`src/rtl/chunker_pkg.sv`:
```
// Shared constants and helpers for the chunker width converter.
package chunker_pkg;

   localparam int CHUNKER_L_DEFAULT = 8;
   localparam int CHUNKER_M_DEFAULT = 2;

   // A single-chunk word still needs a one-bit counter.
   function automatic int chunk_cnt_w(input int nr);
      return (nr > 1) ? $clog2(nr) : 1;
   endfunction

endpackage

```
`src/rtl/chunker.sv`:
```
// Parallel-to-serial converter: an L-bit word leaves as L/M chunks, MSB chunk first.
// Define CHUNKER_LAST_EN to add a 'last' output that marks the final chunk.
module chunker
   import chunker_pkg::*;
#(
   parameter int L = CHUNKER_L_DEFAULT,
   parameter int M = CHUNKER_M_DEFAULT
) (
   input  logic         clk,
   input  logic         reset,
   input  logic [L-1:0] data_in,
   input  logic         strobe,
   output logic [M-1:0] q,
   output logic         valid
`ifdef CHUNKER_LAST_EN
   ,
   output logic         last
`endif
);

   localparam int NR = L / M;
   localparam int CW = chunk_cnt_w(NR);

   generate
      if ((L % M) != 0) begin : g_bad_params
         $fatal(1, "chunker: L must be an exact multiple of M");
      end
   endgenerate

   logic [L-1:0]  shift_q, shift_d;
   logic [CW-1:0] cnt_q, cnt_d;
   logic [M-1:0]  q_q, q_d;
   logic          valid_q, valid_d;
`ifdef CHUNKER_LAST_EN
   logic          last_q, last_d;
`endif

   // cnt_q counts chunks still waiting in shift_q; a strobe always wins and restarts.
   always_comb begin
      shift_d = shift_q;
      cnt_d   = cnt_q;
      q_d     = '0;
      valid_d = 1'b0;
`ifdef CHUNKER_LAST_EN
      last_d  = 1'b0;
`endif
      if (strobe) begin
         q_d     = data_in[L-1 -: M];
         shift_d = data_in << M;
         cnt_d   = CW'(NR - 1);
         valid_d = 1'b1;
`ifdef CHUNKER_LAST_EN
         last_d  = (NR == 1);
`endif
      end else if (valid_q && (cnt_q != '0)) begin
         q_d     = shift_q[L-1 -: M];
         shift_d = shift_q << M;
         cnt_d   = cnt_q - CW'(1);
         valid_d = 1'b1;
`ifdef CHUNKER_LAST_EN
         last_d  = (cnt_q == CW'(1));
`endif
      end
   end

   always_ff @(posedge clk or negedge reset) begin
      if (!reset) begin
         shift_q <= '0;
         cnt_q   <= '0;
         q_q     <= '0;
         valid_q <= 1'b0;
`ifdef CHUNKER_LAST_EN
         last_q  <= 1'b0;
`endif
      end else begin
         shift_q <= shift_d;
         cnt_q   <= cnt_d;
         q_q     <= q_d;
         valid_q <= valid_d;
`ifdef CHUNKER_LAST_EN
         last_q  <= last_d;
`endif
      end
   end

   assign q     = q_q;
   assign valid = valid_q;
`ifdef CHUNKER_LAST_EN
   assign last  = last_q;
`endif

endmodule

```
`config.mk`:
```
export PLATFORM = ihp-sg13g2
export DESIGN_NAME = chunker
export DESIGN_NICKNAME = d
export VERILOG_FILES = /design/src/rtl/chunker_pkg.sv /design/src/rtl/chunker.sv
export SDC_FILE = /design/constraint.sdc
export NUM_CORES = 1
export LEC_CHECK = 0
export BUFFER_PORTS_ARGS = -buffer_cell sg13g2_buf_2
export CAP_MARGIN = 10
export CORE_AREA = 24 24 87 90
export CTS_CLUSTER_DIAMETER = 120
export DETAILED_ROUTE_END_ITERATION = 12
export DIE_AREA = 0 0 111 114
export PLACE_DENSITY = 0.37
export SYNTH_ARGS = -nofsm -noshare
export SYNTH_HDL_FRONTEND = slang
export SYNTH_SLANG_ARGS = --single-unit
```
`constraint.sdc`:
```
create_clock -name clk -period 1.8 [get_ports clk]
set_input_delay 0.09 -clock clk [delete_from_list [all_inputs] [get_ports clk]]
set_output_delay 0.09 -clock clk [all_outputs]
set_load 0.01 [all_outputs]
```
### After elaboration in Yosys (flattened, before gate mapping)

Cells that the tools add are included.

* $add $sub $neg: 1
* muxes and demuxes: 8
* reductions and logical operators: 3

Operators with widths (number)
* 8-bit 2-to-1 mux: 2
* 2-bit 2-to-1 mux: 4
* 2-bit nonzero test: 2
* 1-bit 2-to-1 mux: 2
* 2-bit by 1-bit subtractor with 2-bit output (second input constant): 1
* 1-bit logical AND: 1

* flip-flop bits (word level): 13
* input port bits: 11
* word-level logic and storage cells: 16

### Logic depth before layout (Yosys ltp)

Gate-level depths: netlist of the first run.

* word-level depth: 4
* depth in mapped cells: 4

### Worst setup path before layout of the first run

OpenSTA, ideal clock, no wires.

* path kind: reg2reg
* start point: reg cnt_q[0]
* end point: reg shift_q[6]
* library setup time: 122 ps
* arrival: 668 ps
* required time: 1678 ps
* path slack: 1010 ps
* cell stages (with the launch flop): 5
* path buffers: 1
* clock period less this slack: 790 ps
* cells stage by stage: dfrbpq_1 > o21ai_1 > buf_4 > mux2_1 > mux2_1

* word-level cells in the longest chain between the ends: 3

Ends and longest elaborated chain
* from (decl): line chunker.sv:31 `logic [CW-1:0] cnt_q, cnt_d;`
* from (signal assigned): line chunker.sv:77 `cnt_q <= cnt_d;`
* 2-bit nonzero test: line chunker.sv:55 `end else if (valid_q && (cnt_q != '0)) begin`
* 1-bit logical AND: line chunker.sv:55
* 2-bit nonzero test (no source line)
* to (signal assigned): line chunker.sv:76 `shift_q <= shift_d;`
* to (decl): line chunker.sv:30 `logic [L-1:0] shift_q, shift_d;`

Every way passes these cells.
A chain may end at the register's enable or synchronous reset.

### Worst setup path after layout of the first run

* start point: reg cnt_q[0]
* end point: reg shift_q[5]

Same word-level chain as after synthesis.

==> summary.md, run 1 <==
| Metric | Value |
|---|---|
| Outcome | `complete, no violations` |
| Post-DP HPWL | `1180 µm` |
| Clock buffer depth | `2` |
| Reg2reg end | `shift_q[5]` |
| Skew-Pair Late Insertion Delay | `0.17 ns` |
| Skew final | `0.00280 ns` |
| Root Driver | `buf_2` |
| Hold slack | `0.0779 ns` |
| R2R cell count | `4` |
| Share of cells above drive strength 1 | `0.281` |
| Critical path peak fanout | `7` |
| Clock Sinks | `11` |
| PostCTS Resize Cnt | `0` |
| Cells after Synth | `39` |
| Fin crit share | `0.623` |
| Kind of cell adding the most delay to the critical path | `compound AO/OA/AOI/OAI gates` |
| Highest ir drop seen on vdd | `2090 µV` |
| First-pass GRT wire length | `2250 µm` |
| Initial antenna violation count | `0` |
| Buffer and inverter count on the worst path | `1` |
| Largest net degree at the start of global routing | `9` |
| Register area share after synthesis | `0.621` |
| Setup TNS | `0 ns` |
| Max stage delay on crit path | `0.32 ns` |
| Largest cells by area after synthesis | `dfrbpq_1 (62%), mux2_1 (17%), nand2b_1 (5.2%)` |
| Cell area after synthesis | `867 µm²` |
| CP endpoint | `shift_q[5]` |
| R2R setup slack | `0.68 ns` |
| Via count | `300` |
| Pins over their fanout limit | `0` |
| Period minus WS final | `1.12 ns` |
| Initial Utilization | `0.228` |
| Average cell area after synthesis | `22.2 µm²` |
| Final wirelength | `1470 µm` |
| Lkg Pwr | `179 nW` |
| CTS tree | `done` |
| GPL Wtd Cong | `0.508` |
| Synth-to-Final Area Change | `17.4%` |
| #FFs+latches synth | `11` |
| Top cell type's share of synthesized area | `0.621` |
| H-tree depth | `1` |
| Max Transition Viols Final | `0` |
| P per Cell Area | `554 nW/µm²` |
| Num CTS Buffers | `3` |
| Max Clock Freq | `0.891 GHz` |
| Post-CTS setup buffers | `0` |
| # diodes | `0` |
| CP Launch Type | `flip-flop` |
| Syn nets | `50` |
| Unrepaired setup endpoints after global routing | `no` |
| Nets | `69` |
| DRT iter0 DRCs | `2` |
| Worst-margin pin slew | `0.374 ns` |
| WP data required | `1.86 ns` |
| Critical R2R Launch | `cnt_q[0]` |
| Drc violations | `0` |
| Avg Vias per Cell | `5.26` |
| Die Ht | `114 µm` |
| CP endpoint kind | `flip-flop` |
| Core Rows | `16` |
| Max-cap violation count | `0` |
| Die area | `12,700 µm²` |
| Port bufs | `13` |
| Final setup viols | `0` |
| Leading area contributor after synthesis | `dfrbpq_1` |
| Slew margin rel. | `0.851` |
| Cts hold-fix bufs | `0` |
| CP most frequent cell | `mux2_1` |
| WL/cell | `25.8 µm` |
| Gr usage total | `0.0174` |
| Aggregate global routing overflow | `0` |
| Class of the most critical setup path | `reg -> reg` |
| CORE AREA | `3800 µm²` |
| Worst path cell trace | `o21ai_1 > buf_1 > mux2_1 > mux2_1` |
| Number of warnings issued by yosys | `1` |
| Number of global-route vias before repair | `353` |
| Die width | `111 µm` |
| Crit. path cell count | `4` |
| HP Class | `in -> reg` |
| Pwr Total | `0.564 mW` |
| WP data arrival | `1.18 ns` |
| N_taps | `0` |
| Count of different cell masters after synthesis | `9` |
| I/O Pins | `14` |
| Final hold vios | `0` |
| Critical Path Slowest Stage Cell | `o21ai_1` |
| Clock transition at path regs | `0.07 ns` |
| Post-DRT Antenna Nets | `0` |
| Router iterations before antenna repair | `4` |
| Crit path launch | `cnt_q[0]` |
-- sequential cells by signal (all words and copies together) (netlist names) --
signal / count
valid: 1
shift_q: 6
cnt_q: 2
q: 2
-- power by group --
| group | switching [mW] | internal, mW | total [mW] |
|---|---|---|---|
| registers | 0.0135 | 0.373 | 0.387 |
| clock network | 0.0515 | 0.0350 | 0.0867 |
| logic | 0.0369 | 0.0536 | 0.0905 |
| total | 0.102 | 0.462 | 0.564 |
-- worst min-delay path, stage by stage --
cell	delay, ns
buf_2	0.06
nand2_1	0.03
o21ai_1	0.04
-- synthesized netlist by cell type (all sizes together) --
cell type / number
nand2b: 5
nand2: 6
a21o: 1
o21ai: 5
dfrbpq: 11
mux2: 8
buf: 2
xor2: 1
-- cell families (layout without fill, tap and decap cells) --
kind of cell / count (synthesis) / in the layout / share of synthesized area
mux: 8 / 8 / 0.167
buf+inv: 2 / 20 / 0.0251
xor+xnor: 1 / 1 / 0.0167
simple gates: 11 / 11 / 0.103
compound gates: 6 / 6 / 0.0669
flops: 11 / 11 / 0.621
-- per-stage QoR --
| step | setup WS [ns] | utilization | area, µm² | instances |
|---|---|---|---|---|
| floorplan | 1.01 | - | 867 | 39 |
| global placement | 0.685 | 0.259 | 985 | 53 |
| detailed placement | 0.696 | 0.259 | 985 | 53 |
| CTS | 0.675 | 0.268 | 1020 | 57 |
| finish | 0.678 | 0.268 | 1020 | 57 |
| global route | 0.615 | 0.268 | 1020 | 57 |
-- placed cells by master, fill, tap and decap left out --
cell type,instances
buf_2,16
dfrbpq_1,11
mux2_1,8
nand2_1,6
o21ai_1,5
nand2b_1,5
buf_1,3
xor2_1,1
a21o_1,1
inv_1,1
-- layout make-up --
| type | instances | area [µm²] |
|---|---|---|
| fill | 263 | 2790 |
| sequential | 11 | 539 |
| multi-input combinational | 26 | 307 |
| timing repair buffer | 16 | 140 |
| clock buffer | 3 | 27.2 |
| clock inverter | 1 | 5.44 |
-- worst min-delay path by stage --
stage,from,end,slack [ns],cells past startpoint
floorplan,reset,cnt_q[0],0.19,0
global placement,data_in[1],shift_q[3],0.26,3
detailed placement,data_in[0],shift_q[2],0.26,3
CTS,data_in[0],shift_q[2],0.07,3
global route,data_in[0],shift_q[2],0.07,3
finish,data_in[0],shift_q[2],0.08,3
-- metal layers --
metal / track usage / wire length [µm]
Metal5: 0 / 0
Metal2: 0.0382 / 711
Metal4: 0 / 0
Metal3: 0.0321 / 757
No activity file was read; power rests on OpenSTA's default activity.
==> inputs of run 2 (changes only) <==
--- a/config.mk
+++ b/config.mk
@@ -5,13 +5,14 @@
 export SDC_FILE = /design/constraint.sdc
 export NUM_CORES = 1
 export LEC_CHECK = 0
+export ABC_AREA = 1
 export BUFFER_PORTS_ARGS = -buffer_cell sg13g2_buf_2
 export CAP_MARGIN = 10
 export CORE_AREA = 24 24 87 90
 export CTS_CLUSTER_DIAMETER = 120
 export DETAILED_ROUTE_END_ITERATION = 12
 export DIE_AREA = 0 0 111 114
-export PLACE_DENSITY = 0.37
+export PLACE_DENSITY = 0.4
 export SYNTH_ARGS = -nofsm -noshare
 export SYNTH_HDL_FRONTEND = slang
 export SYNTH_SLANG_ARGS = --single-unit
==> constraint.sdc (replaced) <==
create_clock -name clk -period 0.9 [get_ports clk]
set_input_delay 0.045 -clock clk [delete_from_list [all_inputs] [get_ports clk]]
set_output_delay 0.045 -clock clk [all_outputs]
set_load 0.01 [all_outputs]
==> summary.md, run 2 <==
| Metric | Value |
|---|---|
| Highest ir drop seen on vdd | `14,400 µV (+590%)` |
| CORE AREA | `3800 µm² (unchanged)` |
| Clock share of power | `0.172 (+0.018)` |
| Critical path peak fanout | `8 (+1)` |
| #FFs+latches synth | `11 (unchanged)` |
| # diodes | `0 (unchanged)` |
| Comb power frac | `0.106 (-0.055)` |
| Die area | `12,700 µm² (unchanged)` |
| Largest cells by area after synthesis | `dfrbpq_1 (58%), nand2_1 (20%), o21ai_1 (4.9%)` |
| CP Launch Type | `flip-flop` |
| Pwr Total | `0.993 mW (+76%)` |
| Root Driver | `buf_2` |
| Die Ht | `114 µm (unchanged)` |
| H-tree depth | `1 (unchanged)` |
| WP data required | `0.95 ns (-0.91 ns)` |
| Period minus WS final | `0.753 ns (-0.369 ns)` |
| Average cell area after synthesis | `15.2 µm² (-32%)` |
| Avg Vias per Cell | `5.11 (-2.9%)` |
| Share of cells above drive strength 1 | `0.275 (-0.00570)` |
| Max-cap violation count | `0 (unchanged)` |
| DRT iter0 DRCs | `24 (+22)` |
| Clock buffer depth | `2 (unchanged)` |
| Top reg by flops | `shift_q` |
| Final setup viols | `0 (unchanged)` |
| Post-DP HPWL | `1360 µm (+15%)` |
| Num CTS Buffers | `3 (unchanged)` |
| Max Clock Freq | `1.33 GHz (+49%)` |
| Top cell type's share of synthesized area | `0.582 (-0.0390)` |
| Synth-to-Final Area Change | `17.8%` |
| Initial antenna violation count | `0 (unchanged)` |
| Dpl ws | `0.158 ns (-0.538 ns)` |
| Setup TNS | `0 ns (unchanged)` |
| Skew final | `0.00588 ns (+0.00308 ns)` |
| Placed insts | `76 (+43%)` |
| Pins over their fanout limit | `0 (unchanged)` |
| Reg power frac | `0.722 (+0.036)` |
| Syn nets | `72 (+44%)` |
| WL/cell | `21.1 µm (-18%)` |
| Leading area contributor after synthesis | `dfrbpq_1` |
| Top-count cell post-synth | `nand2_1` |
| Cell area after synthesis | `925 µm² (+6.7%)` |
| Via count | `409 (+36%)` |
| Worst-margin pin slew | `0.178 ns (-0.196 ns)` |
| Final Cell Area | `1090 µm² (+7.1%)` |
| N_taps | `0 (unchanged)` |
| Cts hold-fix bufs | `0 (unchanged)` |
| Most frequent cells in the layout | `nand2_1 (26), buf_2 (17), dfrbpq_1 (11)` |
| Router iterations before antenna repair | `2 (-2)` |
| Count of different cell masters after synthesis | `10 (+1)` |
| Skew-Pair Late Insertion Delay | `0.16 ns (about the same)` |
| Port bufs | `13 (unchanged)` |
| First-pass GRT wire length | `2610 µm (+16%)` |
| Sw Share | `0.176 (-0.00427)` |
| Clock Sinks | `11 (unchanged)` |
| HP Class | `in -> reg` |
| Worst Slack Setup Final | `0.147 ns (-0.531 ns)` |
| Aggregate global routing overflow | `0 (unchanged)` |
| P_int | `0.817 mW (+77%)` |
| Lkg Pwr | `172 nW (-3.7%)` |
| Drc violations | `0 (unchanged)` |
| CP most frequent cell | `nor2_2` |
| Number of warnings issued by yosys | `1 (unchanged)` |
| Outcome | `complete, no violations` |
| Max Transition Viols Final | `0 (unchanged)` |
| Worst path cell trace | `nor2_2 > nor2_2 > nor2_2 > nand2_1 > nand2_1` |
| Class of the most critical setup path | `reg -> reg` |
| Largest register FFs | `6 (unchanged)` |
| CP endpoint kind | `flip-flop` |
| Net Switching | `0.175 mW (+72%)` |
| Commonest non-fill, non-tap cell in the layout | `nand2_1` |
| Clock transition at path regs | `0.07 ns (about the same)` |
| Non-filler cells, final | `80 (+40%)` |
| Gr usage total | `0.0206 (+0.00320)` |
| Fin crit share | `0.836 (+0.213)` |
| Cells after Synth | `61 (+56%)` |
| Number of global-route vias before repair | `437 (+24%)` |
| Unrepaired setup endpoints after global routing | `no` |
| Kind of cell adding the most delay to the critical path | `simple AND/OR/NAND/NOR gates` |
| Synth top cells by count | `nand2_1 (26), dfrbpq_1 (11), inv_1 (6), o21ai_1 (5)` |
| Register area share after synthesis | `0.582 (-0.0390)` |
| WP data arrival | `0.80 ns (-0.38 ns)` |
| GPL Wtd Cong | `0.487 (-4.1%)` |
| Slew margin rel. | `0.929 (+0.0781)` |
| CTS tree | `done` |
| Core Rows | `16 (unchanged)` |
| Post-CTS setup buffers | `0 (unchanged)` |
| Area of the multi-input gates | `330 µm² (+7.7%)` |
| Final hold vios | `0 (unchanged)` |
| Reg area | `539 µm² (unchanged)` |
| Buffer and inverter count on the worst path | `0 (-1)` |
| Largest net degree at the start of global routing | `9 (unchanged)` |
| Final wirelength | `1690 µm (+15%)` |
| PostCTS Resize Cnt | `0 (unchanged)` |
| Initial Utilization | `0.243 (+0.0153)` |
| Nets | `92 (+33%)` |
| Post-synth top flop | `dfrbpq_1` |
| Die width | `111 µm (unchanged)` |
| Post-DRT Antenna Nets | `0 (unchanged)` |
| Layout fillers | `272 (+3.4%)` |
| Max stage delay on crit path | `0.23 ns (-0.09 ns)` |
| I/O Pins | `14 (unchanged)` |
| Critical Path Slowest Stage Cell | `dfrbpq_1` |
| P per Cell Area | `910 nW/µm² (+64%)` |
| Placed Area | `1060 µm² (+7.4%)` |
run 2: cell count changes after synthesis, moves of 3 or more:
| cell | previous run | this run |
|---|---|---|
| inv_1 | 0 | 6 |
| nor2_2 | 0 | 3 |
| nand2b_1 | 5 | 0 |
| a21oi_1 | 0 | 3 |
| nand2_1 | 6 | 26 |
| mux2_1 | 8 | 0 |
run 2: power by group through the flow:
| stage | clock network [mW] | registers (mW) | logic, mW |
|---|---|---|---|
| finish | 0.171 | 0.717 | 0.105 |
| global route | 0.202 | 0.718 | 0.122 |
| CTS | 0.178 | 0.716 | 0.108 |
| detailed placement | 0 | 0.728 | 0.107 |
| global placement | 0 | 0.729 | 0.107 |
| floorplan | 0 | 0.729 | 0.0565 |
run 2: layout make-up:
cell class                 instances  share of cell area
inverter                           8              0.0433
clock buffer                       3              0.0250
multi-input combinational         41               0.303
timing repair buffer              16               0.130
sequential                        11               0.494
clock inverter                     1             0.00499
run 2: worst reg2reg max path, stage delays in order, from the launching register on:
cell and delay [ns]:
dfrbpq_1 0.23, nor2_2 0.05, nor2_2 0.15, nor2_2 0.11, nand2_1 0.05, nand2_1 0.05
run 2: path summary, 6_finish.rpt:
path | startpoint | end | slack, ns | cells past startpoint
hold reg to reg | shift_q[4] | shift_q[4] | 0.30 | 2
setup / recovery | cnt_q[0] | shift_q[7] | 0.15 | 5
setup reg to reg | cnt_q[0] | shift_q[7] | 0.15 | 5
max in group asynchronous | reset | q[0] | 0.62 | 2
min in group asynchronous | reset | shift_q[5] | 0.10 | 1
hold / removal | data_in[7] | q[1] | 0.04 | 3
run 2: per-layer routing:
layer | routed length [µm] | GRT usage
Metal2 | 894 | 0.0517
Metal3 | 785 | 0.0332
Metal4 | 10 | 0
Metal5 | 0 | 0
run 2: per-stage QoR:
| step | utilization | hold slack (ns) |
|---|---|---|
| 6_report | 0.287 | 0.0434 |
| 5_1_grt | 0.287 | 0.0289 |
| 4_1_cts | 0.287 | 0.0370 |
| 3_5_place_dp | 0.278 | 0.216 |
| 3_3_place_gp | 0.278 | 0.215 |
| 2_1_floorplan | - | 0.142 |
run 2: logic make-up after synthesis:
logic type / share of synthesized area
AND/OR/NAND/NOR: 0.278
flip-flops: 0.582
buffers and inverters: 0.0608
AO/OA/AOI/OAI: 0.0784
==> inputs of run 3 (changes only) <==
--- a/config.mk
+++ b/config.mk
@@ -5,14 +5,14 @@
 export SDC_FILE = /design/constraint.sdc
 export NUM_CORES = 1
 export LEC_CHECK = 0
-export ABC_AREA = 1
+export ABC_AREA = 0
 export BUFFER_PORTS_ARGS = -buffer_cell sg13g2_buf_2
 export CAP_MARGIN = 10
 export CORE_AREA = 24 24 87 90
 export CTS_CLUSTER_DIAMETER = 120
 export DETAILED_ROUTE_END_ITERATION = 12
 export DIE_AREA = 0 0 111 114
-export PLACE_DENSITY = 0.4
+export PLACE_DENSITY = 0.37
 export SYNTH_ARGS = -nofsm -noshare
 export SYNTH_HDL_FRONTEND = slang
 export SYNTH_SLANG_ARGS = --single-unit
==> constraint.sdc (replaced) <==
create_clock -name clk -period 0.8 [get_ports clk]
set_input_delay 0.04 -clock clk [delete_from_list [all_inputs] [get_ports clk]]
set_output_delay 0.04 -clock clk [all_outputs]
set_load 0.01 [all_outputs]
==> summary.md, run 3 (synthesized netlist as in run 1, its figures left out) <==
| Metric | Value |
|---|---|
| Outcome | `complete, but fails checks` |
| Violated checks | `negative setup slack` |
| Buffer and inverter count on the worst path | `1 (+1)` |
| I/O Pins | `14 (unchanged)` |
| Die width | `111 µm (unchanged)` |
| CP most frequent cell | `mux2_1` |
| Setup TNS | `-0.0641 ns (-0.0641 ns)` |
| Avg Vias per Cell | `5.01 (-1.9%)` |
| Hold slack | `0.0233 ns (-0.0201 ns)` |
| Port bufs | `13 (unchanged)` |
| R2R cell count | `4 (-1)` |
| H-tree depth | `1 (unchanged)` |
| GPL Wtd Cong | `0.505 (+3.8%)` |
| Clock transition at path regs | `0.07 ns (about the same)` |
| P per Cell Area | `1220 nW/µm² (+34%)` |
| Critical Path Slowest Stage Cell | `dfrbpq_1` |
| Num CTS Buffers | `3 (unchanged)` |
| Kind of cell adding the most delay to the critical path | `multiplexers` |
| Final hold vios | `0 (unchanged)` |
| # diodes | `0 (unchanged)` |
| Nets | `79 (-14%)` |
| HP Class | `in -> reg` |
| WL/cell | `24.5 µm (+16%)` |
| DRT iter0 DRCs | `26 (+8.3%)` |
| Root Driver | `buf_2` |
| Crit. path cell count | `4 (-1)` |
| Aggregate global routing overflow | `0 (unchanged)` |
| Clock share of power | `0.140 (-0.032)` |
| Initial Utilization | `0.228 (-0.0153)` |
| Drc violations | `0 (unchanged)` |
| Largest net degree at the start of global routing | `7 (-2)` |
| Pins over their fanout limit | `0 (unchanged)` |
| N_taps | `0 (unchanged)` |
| Commonest non-fill, non-tap cell in the layout | `buf_2` |
| Max Clock Freq | `1.22 GHz (-8.4%)` |
| Die area | `12,700 µm² (unchanged)` |
| Die Ht | `114 µm (unchanged)` |
| Post-DRT Antenna Nets | `0 (unchanged)` |
| Core Rows | `16 (unchanged)` |
| Dpl ws | `0.00315 ns (-0.155 ns)` |
| CP endpoint kind | `flip-flop` |
| Most frequent cells in the layout | `buf_2 (19), dfrbpq_1 (11), mux2_1 (8), buf_1 (8)` |
| Crit path launch | `cnt_q[1]` |
| Max stage delay on crit path | `0.20 ns (-0.03 ns)` |
| Reg power frac | `0.628 (-0.094)` |
| Max Transition Viols Final | `0 (unchanged)` |
| Gr usage total | `0.0200 (-0.000575)` |
| Router iterations before antenna repair | `3 (+1)` |
| WP data required | `0.86 ns (-0.09 ns)` |
| Layout fillers | `262 (-3.7%)` |
| Share of cells above drive strength 1 | `0.343 (+0.0683)` |
| CP Launch Type | `flip-flop` |
| CP endpoint | `shift_q[4]` |
| P_int | `1.12 mW (+37%)` |
| Unrepaired setup endpoints after global routing | `yes` |
| Metal4 Usage GRT | `0 (unchanged)` |
| Critical R2R Launch | `cnt_q[1]` |
| Final wirelength | `1640 µm (-2.8%)` |
| Synth-to-Final Area Change | `31.0%` |
| Worst Slack Setup Final | `-0.0220 ns (-0.169 ns)` |
| Max-cap violation count | `0 (unchanged)` |
| Highest ir drop seen on vdd | `8070 µV (-44%)` |
| R2R setup slack | `-0.02 ns (-0.17 ns)` |
| Post-DP HPWL | `1260 µm (-7.5%)` |
| Fin crit share | `1.03 (+0.191)` |
| Largest register FFs | `6 (unchanged)` |
| Slew margin rel. | `0.945 (+0.0159)` |
| Period minus WS final | `0.822 ns (+0.0693 ns)` |
| Number of global-route vias before repair | `384 (-12%)` |
| GR Util Metal2 | `0.0436 (-0.00810)` |
| Sw Share | `0.187 (+0.0103)` |
| Metal3 Use GR | `0.0372 (+0.00398)` |
| Final setup viols | `4 (+4)` |
| Critical path peak fanout | `4 (-4)` |
| Worst-margin pin slew | `0.138 ns (-0.0398 ns)` |
| Reg2reg end | `shift_q[4]` |
| Class of the most critical setup path | `reg -> reg` |
| Global route hottest layer | `Metal2` |
| WP data arrival | `0.89 ns (+0.09 ns)` |
| Initial antenna violation count | `0 (unchanged)` |
| Top reg by flops | `shift_q` |
| Via count | `336 (-18%)` |
| Skew final | `0.00962 ns (+0.00374 ns)` |
| Comb power frac | `0.232 (+0.126)` |
| Lkg Pwr | `171 nW (-0.55%)` |
| CTS tree | `done` |
| CORE AREA | `3800 µm² (unchanged)` |
| Skew-Pair Late Insertion Delay | `0.17 ns (about the same)` |
| First-pass GRT wire length | `2510 µm (-4.1%)` |
| Net Switching | `0.258 mW (+47%)` |
| Worst path cell trace | `o21ai_1 > buf_2 > mux2_1 > mux2_1` |
| Clock Sinks | `11 (unchanged)` |
| Clock buffer depth | `2 (unchanged)` |
## run 3: tightest hold or removal path, cell delays in order
cell and delay (ns):
buf_2 0.06, nand2_1 0.04, o21ai_1 0.04
## run 3: layout make-up
class	count	area (µm²)	share of cell area
clock buffer	3	27.2	0.0240
clock inverter	1	5.44	0.00479
multi-input combinational	26	314	0.276
sequential	11	539	0.474
timing repair buffer	26	250	0.220
## run 3: worst min-delay path by stage
stage / start / to / slack (ns) / cells after the start
6_report: data_in[0] / shift_q[2] / 0.02 / 3
5_1_grt: data_in[1] / shift_q[3] / 0.009 / 3
4_1_cts: data_in[0] / shift_q[2] / 0.02 / 3
3_5_place_dp: data_in[0] / shift_q[2] / 0.21 / 3
3_3_place_gp: data_in[0] / shift_q[2] / 0.21 / 3
2_1_floorplan: reset / cnt_q[0] / 0.14 / 0
## run 3: repair_timing
| item | in CTS | in global routing |
|---|---|---|
| pin swaps | 0 | 1 |
| gates resized for setup | 1 | 5 |
| setup buffers | 3 | 2 |
| hold buffers | 0 | 0 |
| cloned | 0 | 0 |
| endpoints found under the setup margin | 5 | 7 |
## run 3: routing by layer
metal   part of all wire  wire length [µm]  up-vias
Metal1                 -                 -      195
Metal2              0.51               835      141
Metal3              0.49               808        0
Metal4                 0                 0        0
Metal5                 0                 0        -
## run 3: power groups by stage
stage / sequential (mW) / clock [mW] / combinational (mW)
floorplan: 0.880 / 0 / 0.150
global placement: 0.879 / 0 / 0.242
detailed placement: 0.877 / 0 / 0.243
CTS: 0.866 / 0.203 / 0.261
global route: 0.870 / 0.236 / 0.355
finish: 0.867 / 0.193 / 0.321
## run 3: stage by stage
| stage | util | power, mW | instance area, µm² | cells |
|---|---|---|---|---|
| floorplan | - | 1.03 | 867 | 39 |
| finish | 0.299 | 1.38 | 1140 | 67 |
| global placement | 0.270 | 1.12 | 1030 | 58 |
| global route | 0.299 | 1.46 | 1140 | 67 |
| detailed placement | 0.270 | 1.12 | 1030 | 58 |
| CTS | 0.285 | 1.33 | 1080 | 65 |
